==> src/rtl/mul_accumulator.sv <==
// mul_accumulator: sums LEN unsigned 8-bit products into one ACC_W-bit block
// result. Products arrive over a valid/ready handshake. The result leaves over
// a second valid/ready handshake.
// Optional build macro MUL_ACC_SAT_EN: when defined, adds saturate at
// 2^ACC_W-1. When undefined (the default), adds wrap modulo 2^ACC_W.
// In both builds ovf flags the overflow.
module mul_accumulator #(
    parameter int ACC_W = 16,
    parameter int LEN   = 8,
    parameter int CNT_W = 4
) (
    input  logic             clk,
    input  logic             rst,
    input  logic [7:0]       p_in,
    input  logic             p_valid,
    output logic             p_ready,
    input  logic             clear,
    output logic [ACC_W-1:0] acc_out,
    output logic             acc_valid,
    input  logic             acc_ready,
    output logic             busy,
    output logic             ovf
);

    typedef enum logic [1:0] {IDLE, ACCUM, OUT} state_t;

    state_t             state_reg, state_next;
    logic [ACC_W-1:0]   acc_reg, acc_next;
    logic [CNT_W-1:0]   cnt_reg, cnt_next;
    logic               ovf_reg, ovf_next;

    logic               xfer;
    logic               last_beat;
    logic [ACC_W-1:0]   p_ext;
    logic [ACC_W:0]     sum;
    logic               carry;
    logic [ACC_W-1:0]   add_res;

    // Inputs are refused while the result waits, during clear and during rst.
    assign p_ready   = (state_reg != OUT) && !clear && !rst;
    assign xfer      = p_valid && p_ready;
    assign p_ext     = ACC_W'(p_in);
    assign sum       = {1'b0, acc_reg} + {1'b0, p_ext};
    assign carry     = sum[ACC_W];
    assign last_beat = (cnt_reg == CNT_W'(LEN - 1));

`ifdef MUL_ACC_SAT_EN
    // Clamp at all-ones. Once at max, later adds keep it there.
    assign add_res = carry ? {ACC_W{1'b1}} : sum[ACC_W-1:0];
`else
    // Wrap modulo 2^ACC_W by dropping the carry.
    assign add_res = sum[ACC_W-1:0];
`endif

    assign acc_out   = acc_reg;
    assign acc_valid = (state_reg == OUT);
    assign busy      = (state_reg == ACCUM);
    assign ovf       = ovf_reg;

    // Next-state and datapath update. clear wins over any handshake.
    always_comb begin
        state_next = state_reg;
        acc_next   = acc_reg;
        cnt_next   = cnt_reg;
        ovf_next   = ovf_reg;
        if (clear) begin
            state_next = IDLE;
            acc_next   = '0;
            cnt_next   = '0;
            ovf_next   = 1'b0;
        end else begin
            case (state_reg)
                IDLE: begin
                    if (xfer) begin
                        acc_next   = p_ext;
                        cnt_next   = CNT_W'(1);
                        ovf_next   = 1'b0;
                        state_next = (LEN == 1) ? OUT : ACCUM;
                    end
                end
                ACCUM: begin
                    if (xfer) begin
                        acc_next = add_res;
                        cnt_next = cnt_reg + CNT_W'(1);
                        ovf_next = ovf_reg | carry;
                        if (last_beat) begin
                            state_next = OUT;
                        end
                    end
                end
                OUT: begin
                    if (acc_ready) begin
                        state_next = IDLE;
                    end
                end
                default: begin
                    state_next = IDLE;
                end
            endcase
        end
    end

    // State registers with synchronous reset.
    always_ff @(posedge clk) begin
        if (rst) begin
            state_reg <= IDLE;
            acc_reg   <= '0;
            cnt_reg   <= '0;
            ovf_reg   <= 1'b0;
        end else begin
            state_reg <= state_next;
            acc_reg   <= acc_next;
            cnt_reg   <= cnt_next;
            ovf_reg   <= ovf_next;
        end
    end

endmodule

==> config.mk <==
export PLATFORM = asap7
export DESIGN_NAME = mul_accumulator
export DESIGN_NICKNAME = d
export VERILOG_FILES = /design/src/rtl/mul_accumulator.sv
export SDC_FILE = /design/constraint.sdc
export NUM_CORES = 1
export LEC_CHECK = 0
export ABC_AREA = 1
export BUFFER_PORTS_ARGS = -buffer_cell BUFx2_ASAP7_75t_R
export CAP_MARGIN = 20
export CORE_MARGIN = 1
export CORE_UTILIZATION = 29
export CORNER = TC
export CTS_BUF_LIST = BUFx8_ASAP7_75t_R
export DETAILED_ROUTE_END_ITERATION = 10
export PLACE_DENSITY = 0.54
export SETUP_SLACK_MARGIN = 15.0
export SLEW_MARGIN = 20
export SYNTH_ARGS = -nofsm -noshare
export SYNTH_HDL_FRONTEND = slang
export SYNTH_SLANG_ARGS = --single-unit
==> constraint.sdc <==
# times in ps, capacitances in fF
create_clock -name clk -period 720 [get_ports clk]
set_input_delay 180 -clock clk [delete_from_list [all_inputs] [get_ports clk]]
set_output_delay 180 -clock clk [all_outputs]
set_load 1 [all_outputs]
# ---- Yosys cells after proc, flatten, opt, wreduce, memory -nomap -nowiden
# Cells that the tools add are included.
dict set report word_totals {
  output_inout_bits 20
  n_memories 0
  rom_bits 0
  ff_bits 23
  elab_cells 39
  latch_bits 0
  ram_bits 0
}
dict set report classes {
  div_mod_pow 0
  bitwise_logic 1
  n_lt_le_gt_ge 0
  n_eq_ne 8
  addsub 2
  n_reduce_logical 10
  n_mul 0
  shifts 0
  muxes 14
}
# op count
set op_table {}
lappend op_table {{$mux 16} 2}
lappend op_table {{$pmux 16 s2} 1}
lappend op_table {{$add 16x8->17} 1}
lappend op_table {{$mux 2} 4}
lappend op_table {{$mux 4} 2}
lappend op_table {{$pmux 4 s2} 1}
lappend op_table {{$ne 2x1->1 const B} 3}
lappend op_table {{$pmux 2 s3} 1}
lappend op_table {{$add 4x1->4 const B} 1}
lappend op_table {{$eq 4x3->1 const B} 1}
lappend op_table {{$ne 2x2->1 const B} 2}
lappend op_table {{$reduce_and 4->1} 1}
lappend op_table {{$logic_and 1x1->1} 3}
lappend op_table {{$reduce_and 3->1} 1}
lappend op_table {{$eq 2x1->1 const B} 1}
lappend op_table {{$eq 2x2->1 const B} 1}
lappend op_table {{$logic_not 1->1} 2}
lappend op_table {{$logic_not 2->1} 1}
lappend op_table {{$mux 1} 2}
lappend op_table {{$pmux 1 s2} 1}
lappend op_table {{$reduce_bool 2->1} 1}
lappend op_table {{$reduce_or 2->1} 1}
lappend op_table {{$or 1x1->1} 1}

# ---- Longest topological paths before layout
# Gate-level depths: netlist of the first run.
dict set report logic_depth {
  depth_word 6
  mapped_depth 10
  ltp_nobuf 10
}

# ---- Least setup slack after synthesis of the first run
# Ideal clock, no wire load.
dict set report synth_timing {
  kind {input-to-reg}
  from {input port p_in[0]}
  to {register acc_reg[13] (netlist: acc_out[13])}
  arrival_time_ps 397.5
  setup_ps 20.2
  path_stages 10
  required_ps 699.8
  setup_slack_ps 302.3
  cell_sequence {INVx1 NOR2x1 FAx1 NOR2x1 OAI21x1 NOR2x1 OAI21x1 NOR2x1 AND2x2 NOR2x2}
}
dict set report synth_via {
  elab_chain_len 3
}
# element line
set synth_lines {}
lappend synth_lines {{start: declaration} 14} ;# input logic [7:0] p_in,
lappend synth_lines {{$add 16x8->17} 43} ;# assign sum = {1'b0, acc_reg} + {1'b0, p_ext};
lappend synth_lines {{$mux 16} 82} ;# if (xfer) begin
lappend synth_lines {{$pmux 16 s2} 72} ;# case (state_reg)
lappend synth_lines {{end signal: assignment} 112} ;# acc_reg <= acc_next;
lappend synth_lines {{end: declaration} 28} ;# logic [ACC_W-1:0] acc_reg, acc_next;
# No other way between the ends. The select of a mux whose other input is x is not followed.
# A chain may end at the register's enable or synchronous reset.

# ---- Final worst setup path of the first run
dict set report layout_timing {
  from {input port rst}
  to {output port p_ready}
}
dict set report layout_via {
  elab_chain_len 2
}
# element line
set layout_lines {}
lappend layout_lines {{start: declaration} 13} ;# input logic rst,
lappend layout_lines {{$logic_not 1->1} 40} ;# assign p_ready = (state_reg != OUT) && !clear && !rst;
lappend layout_lines {{$logic_and 1x1->1} 40}
lappend layout_lines {{end: declaration} 16} ;# output logic p_ready,
# No other way between the ends.

==> results of run 1 <==
[metrics by stage]
step	area [sq um]	hold WS, ps	std cells	power (uW)	setup WS, ps
after floorplan	25.5	51.8	222	55.1	302
after global placement	29.3	53.6	317	58.5	254
after detailed placement	29.3	54.1	317	58.5	250
after CTS	29.9	54.2	321	84.3	264
after global routing	29.9	56.7	321	86.1	259
final	29.9	53.7	321	83.5	265
[power by group]
group	total, uW	switching [uW]	internal, uW
sequential	39.8	1.00	38.8
clock	26.4	11.9	14.5
combinational	17.3	9.70	7.56
total	83.5	22.6	60.8
[logic make-up (layout without fill, tap and decap cells)]
logic type | count (synthesis) | count (layout) | share of synthesized area (%)
buf+inv | 47 | 78 | 9.77
compound gates | 64 | 64 | 27.9
fa+ha+maj | 1 | 1 | 0.800
simple gates | 75 | 75 | 27.6
xor+xnor | 12 | 12 | 7.60
flops | 23 | 23 | 26.3
[final timing paths]
check	from	endpoint	cells past startpoint
max	rst	p_ready	5
min	ovf$_SDFFE_PP0P_	ovf$_SDFFE_PP0P_	1
max reg2reg	state_reg[1]$_SDFFE_PP0P_	acc_out[9]$_SDFFE_PP0P_	8
min reg2reg	ovf$_SDFFE_PP0P_	ovf$_SDFFE_PP0P_	1
[routing by layer]
layer / global-route usage [%] / wire [um] / vias up
M7: 0 / 0 / -
M6: 0 / 0 / 0
M5: 1.09 / 15 / 0
M4: 2.11 / 33 / 13
M3: 8.70 / 205 / 63
M2: 10.6 / 204 / 948
M1: - / - / 765
[layout by cell type, fill, tap and decap left out, drive strengths merged, types with 2 or more instances in the layout]
cell type / netlist / final
INV: 42 / 43
NOR2: 37 / 37
BUF: 5 / 35
DFFHQN: 23 / 23
NAND2: 17 / 17
AO21: 15 / 15
OA21: 15 / 15
AOI21: 14 / 14
OAI21: 13 / 13
XOR2: 9 / 9
AND2: 8 / 8
OR3: 5 / 5
AND3: 4 / 4
XNOR2: 3 / 3
OAI22: 2 / 2
AOI22: 2 / 2
OR4: 2 / 2
[critical path: cells and delay by family]
kind / cells / cell delay, ps
buffers and inverters: 3 / 58
AND/OR/NAND/NOR: 2 / 35
[final cells by class]
class | instances | area, sq um
well taps | 68 | 1.98
repair buffers | 32 | 2.33
clock inverters | 1 | 0.0437
multi-input cells | 152 | 16.3
flip-flops and latches | 23 | 6.71
inverters | 42 | 1.97
fillers | 461 | 55.9
clock buffers | 3 | 0.525
==> flow_metrics.py, run 1 <==
metrics = {
    "logic_synthesis": {
        "synth_common_cells": "INVx1, NOR2x1, DFFHQNx1",
        "synth.cell_area_sq_um": 25.5,
        "synth_top_area_cell": "DFFHQNx1",
        "yosysMostFrequentCell": "INVx1",
        "async_flop_share_pct": 0,
        "synth_nets": 236,
        "synthFlopType": "DFFHQNx1",
        "ys_top_cells_by_area": "DFFHQNx1, NOR2x1, AOI21x1",
        "synth.distinct_cells": 30,
        "netlist_instances": 222,
        "synth_top_area_share_pct": 26.3,
        "seq_area_frac_synth_pct": 26.3,
        "synth_warnings": 1,
        "ys_seq_elements": 23,
        "avgSynthCellArea_sq_um": 0.115,
    },
    "final_layout": {
        "diodes": 0,
        "area_growth_syn_to_layout_pct": 17.1,
        "nets": 268,
        "largest_reg_flops": 16,
        "final_core_util_pct": 34.8,
        "drive_gt1_share_pct": 32.8,
    },
    "critical_path": {
        "cp-end-kind": "output pin",
        "cp_common_cell": "BUFx2",
        "worstPathRequired_ps": 540,
        "crit_type": "in -> out",
        "r2r_slack_ps": 385,
        "critPathMaxFanout": 8,
        "critPathSlowestCell": "NOR2x2",
        "crit_arrival_ps": 275,
        "start_kind": "input port",
        "cp_cell_sequence": "BUFx2 -> NOR2x2 -> INVx4 -> NOR2x1 -> BUFx2",
        "max_stage_delay_ps": 22,
    },
    "pwr": {
        "ir_drop_mv": 0.858,
        "p_leak_uw": 0.0253,
        "pwr_density_cell_mw_per_mm2": 2790,
    },
    "routing": {
        "wl_per_cell_um": 1.43,
        "drt-initial-drc-count": 7,
        "drc": 0,
        "avgViaCountPerCell": 5.57,
        "routed_wl_um": 459,
        "vias": 1789,
        "firstDrtPassIters": 2,
        "antenna_left": 0,
    },
    "sta": {
        "grt_setup_unrepaired": "no",
        "min_period_ps": 455,
        "max_freq_mhz": 2200,
        "setup_tns_ps": 0,
        "setup_viol": 0,
        "tightest_slew_ps": 112,
        "maxSlewViolCount": 0,
        "finClkSkew_ps": 1.94,
        "hold_viol_final": 0,
        "fin_crit_sh_pct": 63.3,
        "slew_headroom_pct": 65.1,
    },
    "grt": {
        "grt_max_degree": 14,
        "grt_pass1_vias": 1732,
        "grt_pass1_wl_um": 756,
        "grt-ovfl-total": 0,
        "grt_usage_pct": 4.62,
    },
    "run": {
        "cap_violations": 0,
    },
    "clocking": {
        "postCtsSetupBuffers": 0,
        "cts_tree": "built",
        "insertion_delay_ps": 46,
        "numCtsBuffers": 3,
        "cts.sinks": 23,
        "cts_max_path_buffers": 2,
        "cts_resized": 0,
        "clkTransAtPathRegs_ps": 16,
        "holdBufCountCts": 0,
        "cts_max_level": 1,
        "cts-root-buf": "BUFx8",
    },
    "die": {
        "io_pins": 33,
        "die-area_sq_um": 129,
        "die_h_um": 11.4,
        "die_w_um": 11.4,
        "rows": 34,
        "start_util_pct": 29.8,
        "core-area_sq_um": 85.8,
    },
    "min_path": {
        "hold_path_class": "reg -> reg",
    },
    "placement": {
        "dp_hpwl_um": 387,
        "gp_congestion": 0.531,
        "portBuffers": 32,
    },
    "outcome": {
        "status": "complete, no violations",
    },
}
Power figures use the tool's default switching activity.
==> run 2: changes to the inputs <==
PLACE_DENSITY = 0.56   (was 0.54)
clock period = 410 ps   (was 720 ps; I/O delays follow)
==> flow_metrics.py, run 2 (synthesized netlist as in run 1, its figures left out) <==
metrics = {
    "sta": {
        "hold_viol_final": 0,
        "setup_tns_ps": 0,
        "min_period_ps": 321,
        "slew_headroom_pct": 73.9,
        "setup_viol": 0,
        "whs_ps": 53.2,
        "fin_crit_sh_pct": 78.2,
        "tightest_slew_ps": 83.5,
        "finClkSkew_ps": 2.76,
        "grt_setup_unrepaired": "no",
        "max_freq_mhz": 3120,
        "maxSlewViolCount": 0,
    },
    "final_layout": {
        "largest_reg_flops": 16,
        "seq_area_sq_um": 6.71,
        "final_core_util_pct": 35.1,
        "layout_commonest_cell": "INVx1",
        "nets": 271,
        "area_growth_syn_to_layout_pct": 18.1,
        "drive_gt1_share_pct": 33.6,
        "multi_input_area_sq_um": 16.3,
        "diodes": 0,
        "final_cell_mix": "INVx1, BUFx2, NOR2x1",
        "final.fill_count": 450,
    },
    "routing": {
        "antenna_left": 0,
        "vias": 1824,
        "wl_m2_um": 212,
        "firstDrtPassIters": 2,
        "m4_wirelength_um": 40,
        "drc": 0,
        "dr_wl_m3_um": 209,
        "avgViaCountPerCell": 5.63,
        "drt-initial-drc-count": 32,
        "wl_per_cell_um": 1.46,
        "maxUsedRoutingLayer": "M5",
        "routed_wl_um": 472,
    },
    "critical_path": {
        "critPathBufInv": 3,
        "critPathSlowestCell": "OAI21x1",
        "cp_cell_sequence": "BUFx2 -> INVx1 -> NOR2x1 -> FAx1 -> NOR2x1 -> OAI21x1 -> NOR2x1 -> OAI21x1 -> INVx1 -> AO21x1 -> NOR2x2",
        "start_kind": "input port",
        "crit_arrival_ps": 355,
        "critPathTopFamily": "compound AO/OA/AOI/OAI gates",
        "reg2reg_depth": 9,
        "worstPathRequired_ps": 444,
        "critPathMaxFanout": 6,
        "cp-end-kind": "flip-flop",
        "max_stage_delay_ps": 32,
        "crit_type": "in -> reg",
        "cp_common_cell": "NOR2x1",
        "critical_path_depth": 11,
    },
    "min_path": {
        "hold_path_class": "reg -> reg",
        "whs_path_depth": 1,
    },
    "die": {
        "die-area_sq_um": 129,
        "die_h_um": 11.4,
        "core-area_sq_um": 85.8,
        "rows": 34,
        "die_w_um": 11.4,
        "start_util_pct": 29.8,
        "io_pins": 33,
    },
    "grt": {
        "grt_max_degree": 13,
        "grt_pass1_wl_um": 794,
        "grt_usage_pct": 4.75,
        "grt-ovfl-total": 0,
        "grt_pass1_vias": 1779,
    },
    "clocking": {
        "cts_resized": 0,
        "cts.sinks": 23,
        "cts_max_level": 1,
        "cts_max_path_buffers": 2,
        "cts-root-buf": "BUFx8",
        "insertion_delay_ps": 47,
        "numCtsBuffers": 3,
        "clkTransAtPathRegs_ps": 19,
        "holdBufCountCts": 0,
        "postCtsSetupBuffers": 0,
        "cts_tree": "built",
    },
    "run": {
        "cap_violations": 0,
    },
    "outcome": {
        "status": "complete, no violations",
    },
    "placement": {
        "portBuffers": 32,
        "dp_hpwl_um": 387,
        "gp_congestion": 0.551,
    },
    "pwr": {
        "p_leak_uw": 0.0258,
        "ir_drop_mv": 2.01,
        "pwr_density_cell_mw_per_mm2": 4920,
    },
}
## run 2: cell types whose count changed in the layout (fill, tap and decap cells not counted)
cell	before	now
BUFx3	0	3
## run 2: stage by stage
stage / instances / area, sq um / setup slack (ps) / power [uW]
6_report: 324 / 30.1 / 89.3 / 148
5_1_grt: 324 / 30.1 / 78.0 / 154
4_1_cts: 324 / 30.1 / 89.2 / 150
3_5_place_dp: 320 / 29.6 / 33.6 / 103
3_3_place_gp: 320 / 29.6 / 36.4 / 103
2_1_floorplan: 222 / 25.5 / 69.8 / 96.8
## run 2: layout make-up
type / instances / area share, %
clock buffer: 3 / 1.74
clock inverter: 1 / 0.145
inverter: 42 / 6.53
multi-input combinational: 152 / 54.1
sequential: 23 / 22.3
tap: 68 / 6.58
timing repair buffer: 35 / 8.61
## run 2: metal layers
layer | global-route usage (%) | up-vias
M5 | 0.762 | 0
M7 | 0 | -
M1 | - | 772
M3 | 9.09 | 71
M2 | 11.3 | 970
M4 | 1.98 | 11
M6 | 0 | 0
## run 2: report_power, final
| group | switching, uW | total, uW | internal (uW) |
|---|---|---|---|
| Clock | 22.3 | 47.8 | 25.5 |
| Sequential | 1.71 | 69.6 | 67.9 |
| Combinational | 17.2 | 31.0 | 13.7 |
| Total | 41.3 | 148 | 107 |
## run 2: worst paths after layout
check / slack [ps] / endpoint / start
setup / recovery: 89 / acc_out[9]$_SDFFE_PP0P_ / p_in[0]
hold / removal: 53 / ovf$_SDFFE_PP0P_ / ovf$_SDFFE_PP0P_
setup reg to reg: 104 / acc_out[9]$_SDFFE_PP0P_ / acc_out[0]$_SDFFE_PP0P_
hold reg to reg: 53 / ovf$_SDFFE_PP0P_ / ovf$_SDFFE_PP0P_
==> run 3: changes to the inputs <==
PLACE_DENSITY = 0.54   (was 0.56)
clock period = 310 ps   (was 410 ps; I/O delays follow)
==> flow_metrics.py, run 3 (synthesized netlist as in run 1, its figures left out) <==
metrics = {
    "final_layout": {
        "largest_reg_flops": 16,
        "final_cell_mix": "INVx1, BUFx2, NOR2x1",
        "final_cells": 338,
        "drive_gt1_share_pct": 39.3,
        "final.fill_count": 450,
        "nets": 285,
        "layout_commonest_cell": "INVx1",
        "area_growth_syn_to_layout_pct": 25.0,
        "final_core_util_pct": 37.2,
        "diodes": 0,
    },
    "routing": {
        "wl_per_cell_um": 1.41,
        "drt-initial-drc-count": 17,
        "routed_wl_um": 475,
        "drc": 0,
        "vias": 1837,
        "antenna_left": 0,
        "avgViaCountPerCell": 5.43,
        "firstDrtPassIters": 3,
    },
    "critical_path": {
        "start_kind": "flip-flop",
        "max_stage_delay_ps": 77,
        "r2r_slack_ps": 33,
        "crit_path_end": "p_ready",
        "cp_common_cell": "NOR2x1",
        "critPathBufInv": 2,
        "cp_cell_sequence": "INVx1 -> NOR2x1 -> NOR2x1 -> BUFx2",
        "crit_arrival_ps": 210,
        "critPathMaxFanout": 6,
        "reg2reg_depth": 9,
        "worstPathRequired_ps": 233,
        "critPathSlowestCell": "DFFHQNx2",
        "cp-startpoint": "state_reg[0]$_SDFFE_PP0P_",
        "cp-end-kind": "output pin",
        "critPathTopFamily": "flip-flops",
        "crit_type": "reg -> out",
        "critical_path_depth": 4,
        "r2r-start": "acc_out[0]$_SDFFE_PP0P_",
        "r2r_end": "acc_out[9]$_SDFFE_PP0P_",
    },
    "placement": {
        "dp_cells": 334,
        "gp_congestion": 0.518,
        "dp_hpwl_um": 396,
        "dp_slack_ps": -33.4,
        "portBuffers": 32,
    },
    "sta": {
        "layout_setup_ws_ps": 22.6,
        "fin_crit_sh_pct": 92.7,
        "slew_headroom_pct": 72.8,
        "max_freq_mhz": 3480,
        "grt_setup_unrepaired": "yes",
        "tightest_slew_ps": 87.1,
        "hold_viol_final": 0,
        "min_period_ps": 287,
        "setup_tns_ps": 0,
        "finClkSkew_ps": 1.91,
        "maxSlewViolCount": 0,
        "setup_viol": 0,
    },
    "die": {
        "rows": 34,
        "die_w_um": 11.4,
        "die_h_um": 11.4,
        "io_pins": 33,
        "start_util_pct": 29.8,
        "core-area_sq_um": 85.8,
        "die-area_sq_um": 129,
    },
    "grt": {
        "m3_usage_pct": 8.77,
        "grt_usage_pct": 4.74,
        "grt_pass1_wl_um": 777,
        "use_m4_pct": 2.49,
        "use_m2_pct": 11.2,
        "grt_max_degree": 14,
        "grt-ovfl-total": 0,
        "top_usage_layer": "M2",
        "grt_pass1_vias": 1791,
    },
    "clocking": {
        "cts.sinks": 23,
        "cts_resized": 0,
        "cts_tree": "built",
        "postCtsSetupBuffers": 0,
        "insertion_delay_ps": 46,
        "clkTransAtPathRegs_ps": 18,
        "cts-root-buf": "BUFx8",
        "numCtsBuffers": 3,
        "cts_max_path_buffers": 2,
        "holdBufCountCts": 0,
        "cts_max_level": 1,
    },
    "pwr": {
        "pwr_density_cell_mw_per_mm2": 6310,
        "combPwrFrac_pct": 22.8,
        "switching_power_uw": 56.5,
        "p_leak_uw": 0.0286,
        "seqPwrFrac_pct": 45.5,
        "ir_drop_mv": 1.82,
        "power_uw": 201,
        "sw_frac_of_total_pct": 28.1,
        "intPower_uw": 145,
        "p_clk_share_pct": 31.8,
    },
    "min_path": {
        "hold_path_class": "reg -> reg",
        "min_from": "ovf$_SDFFE_PP0P_",
    },
    "outcome": {
        "status": "complete, no violations",
    },
    "run": {
        "cap_violations": 0,
    },
}
-- run 3: worst register-to-register path: stages (launching register included) --
cell	delay (ps)
DFFHQNx2	63
NOR2x2	16
FAx1	29
NOR2x1	25
OAI21x1	26
NOR2x1	20
OAI21x1	30
INVx1	18
AO21x1	29
NOR2x2	10
-- run 3: layer usage --
metal | wire [um] | vias to the layer above
M4 | 44 | 8
M6 | 0 | 0
M7 | 0 | -
M5 | 8 | 0
M3 | 211 | 62
M2 | 210 | 968
M1 | - | 799
-- run 3: worst min path at each step --
stage | end | slack [ps] | cells after the start
after floorplan | ovf$_SDFFE_PP0P_ | 52 | 1
after global placement | ovf$_SDFFE_PP0P_ | 53 | 1
after detailed placement | ovf$_SDFFE_PP0P_ | 54 | 1
after CTS | ovf$_SDFFE_PP0P_ | 54 | 1
after global routing | ovf$_SDFFE_PP0P_ | 54 | 1
final | ovf$_SDFFE_PP0P_ | 53 | 1
-- run 3: metrics by stage --
step                hold WS (ps)  cell area, sq um
global route                54.1              31.9
floorplan                   51.8              26.0
global placement            53.4              31.3
CTS                         53.6              31.9
detailed placement          53.5              31.3
finish                      52.9              31.9
-- run 3: final cells by class --
class                   count  area (sq um)  area share (%)
clock buffers               3         0.525            1.65
clock inverters             1        0.0583           0.183
inverters                  42          2.38            7.45
multi-input cells         152          16.4            51.3
flip-flops and latches     23          6.74            21.1
well taps                  68          1.98            6.22
repair buffers             49          3.83            12.0
-- run 3: power by group through the flow --
stage                     Combinational (uW)  Sequential [uW]  Clock, uW
after floorplan                         33.9             94.6          0
after global placement                  46.0             94.8          0
after detailed placement                46.0             94.8          0
after CTS                               46.1             91.6       66.0
after global routing                    48.1             91.4       68.4
final                                   45.8             91.6       63.9
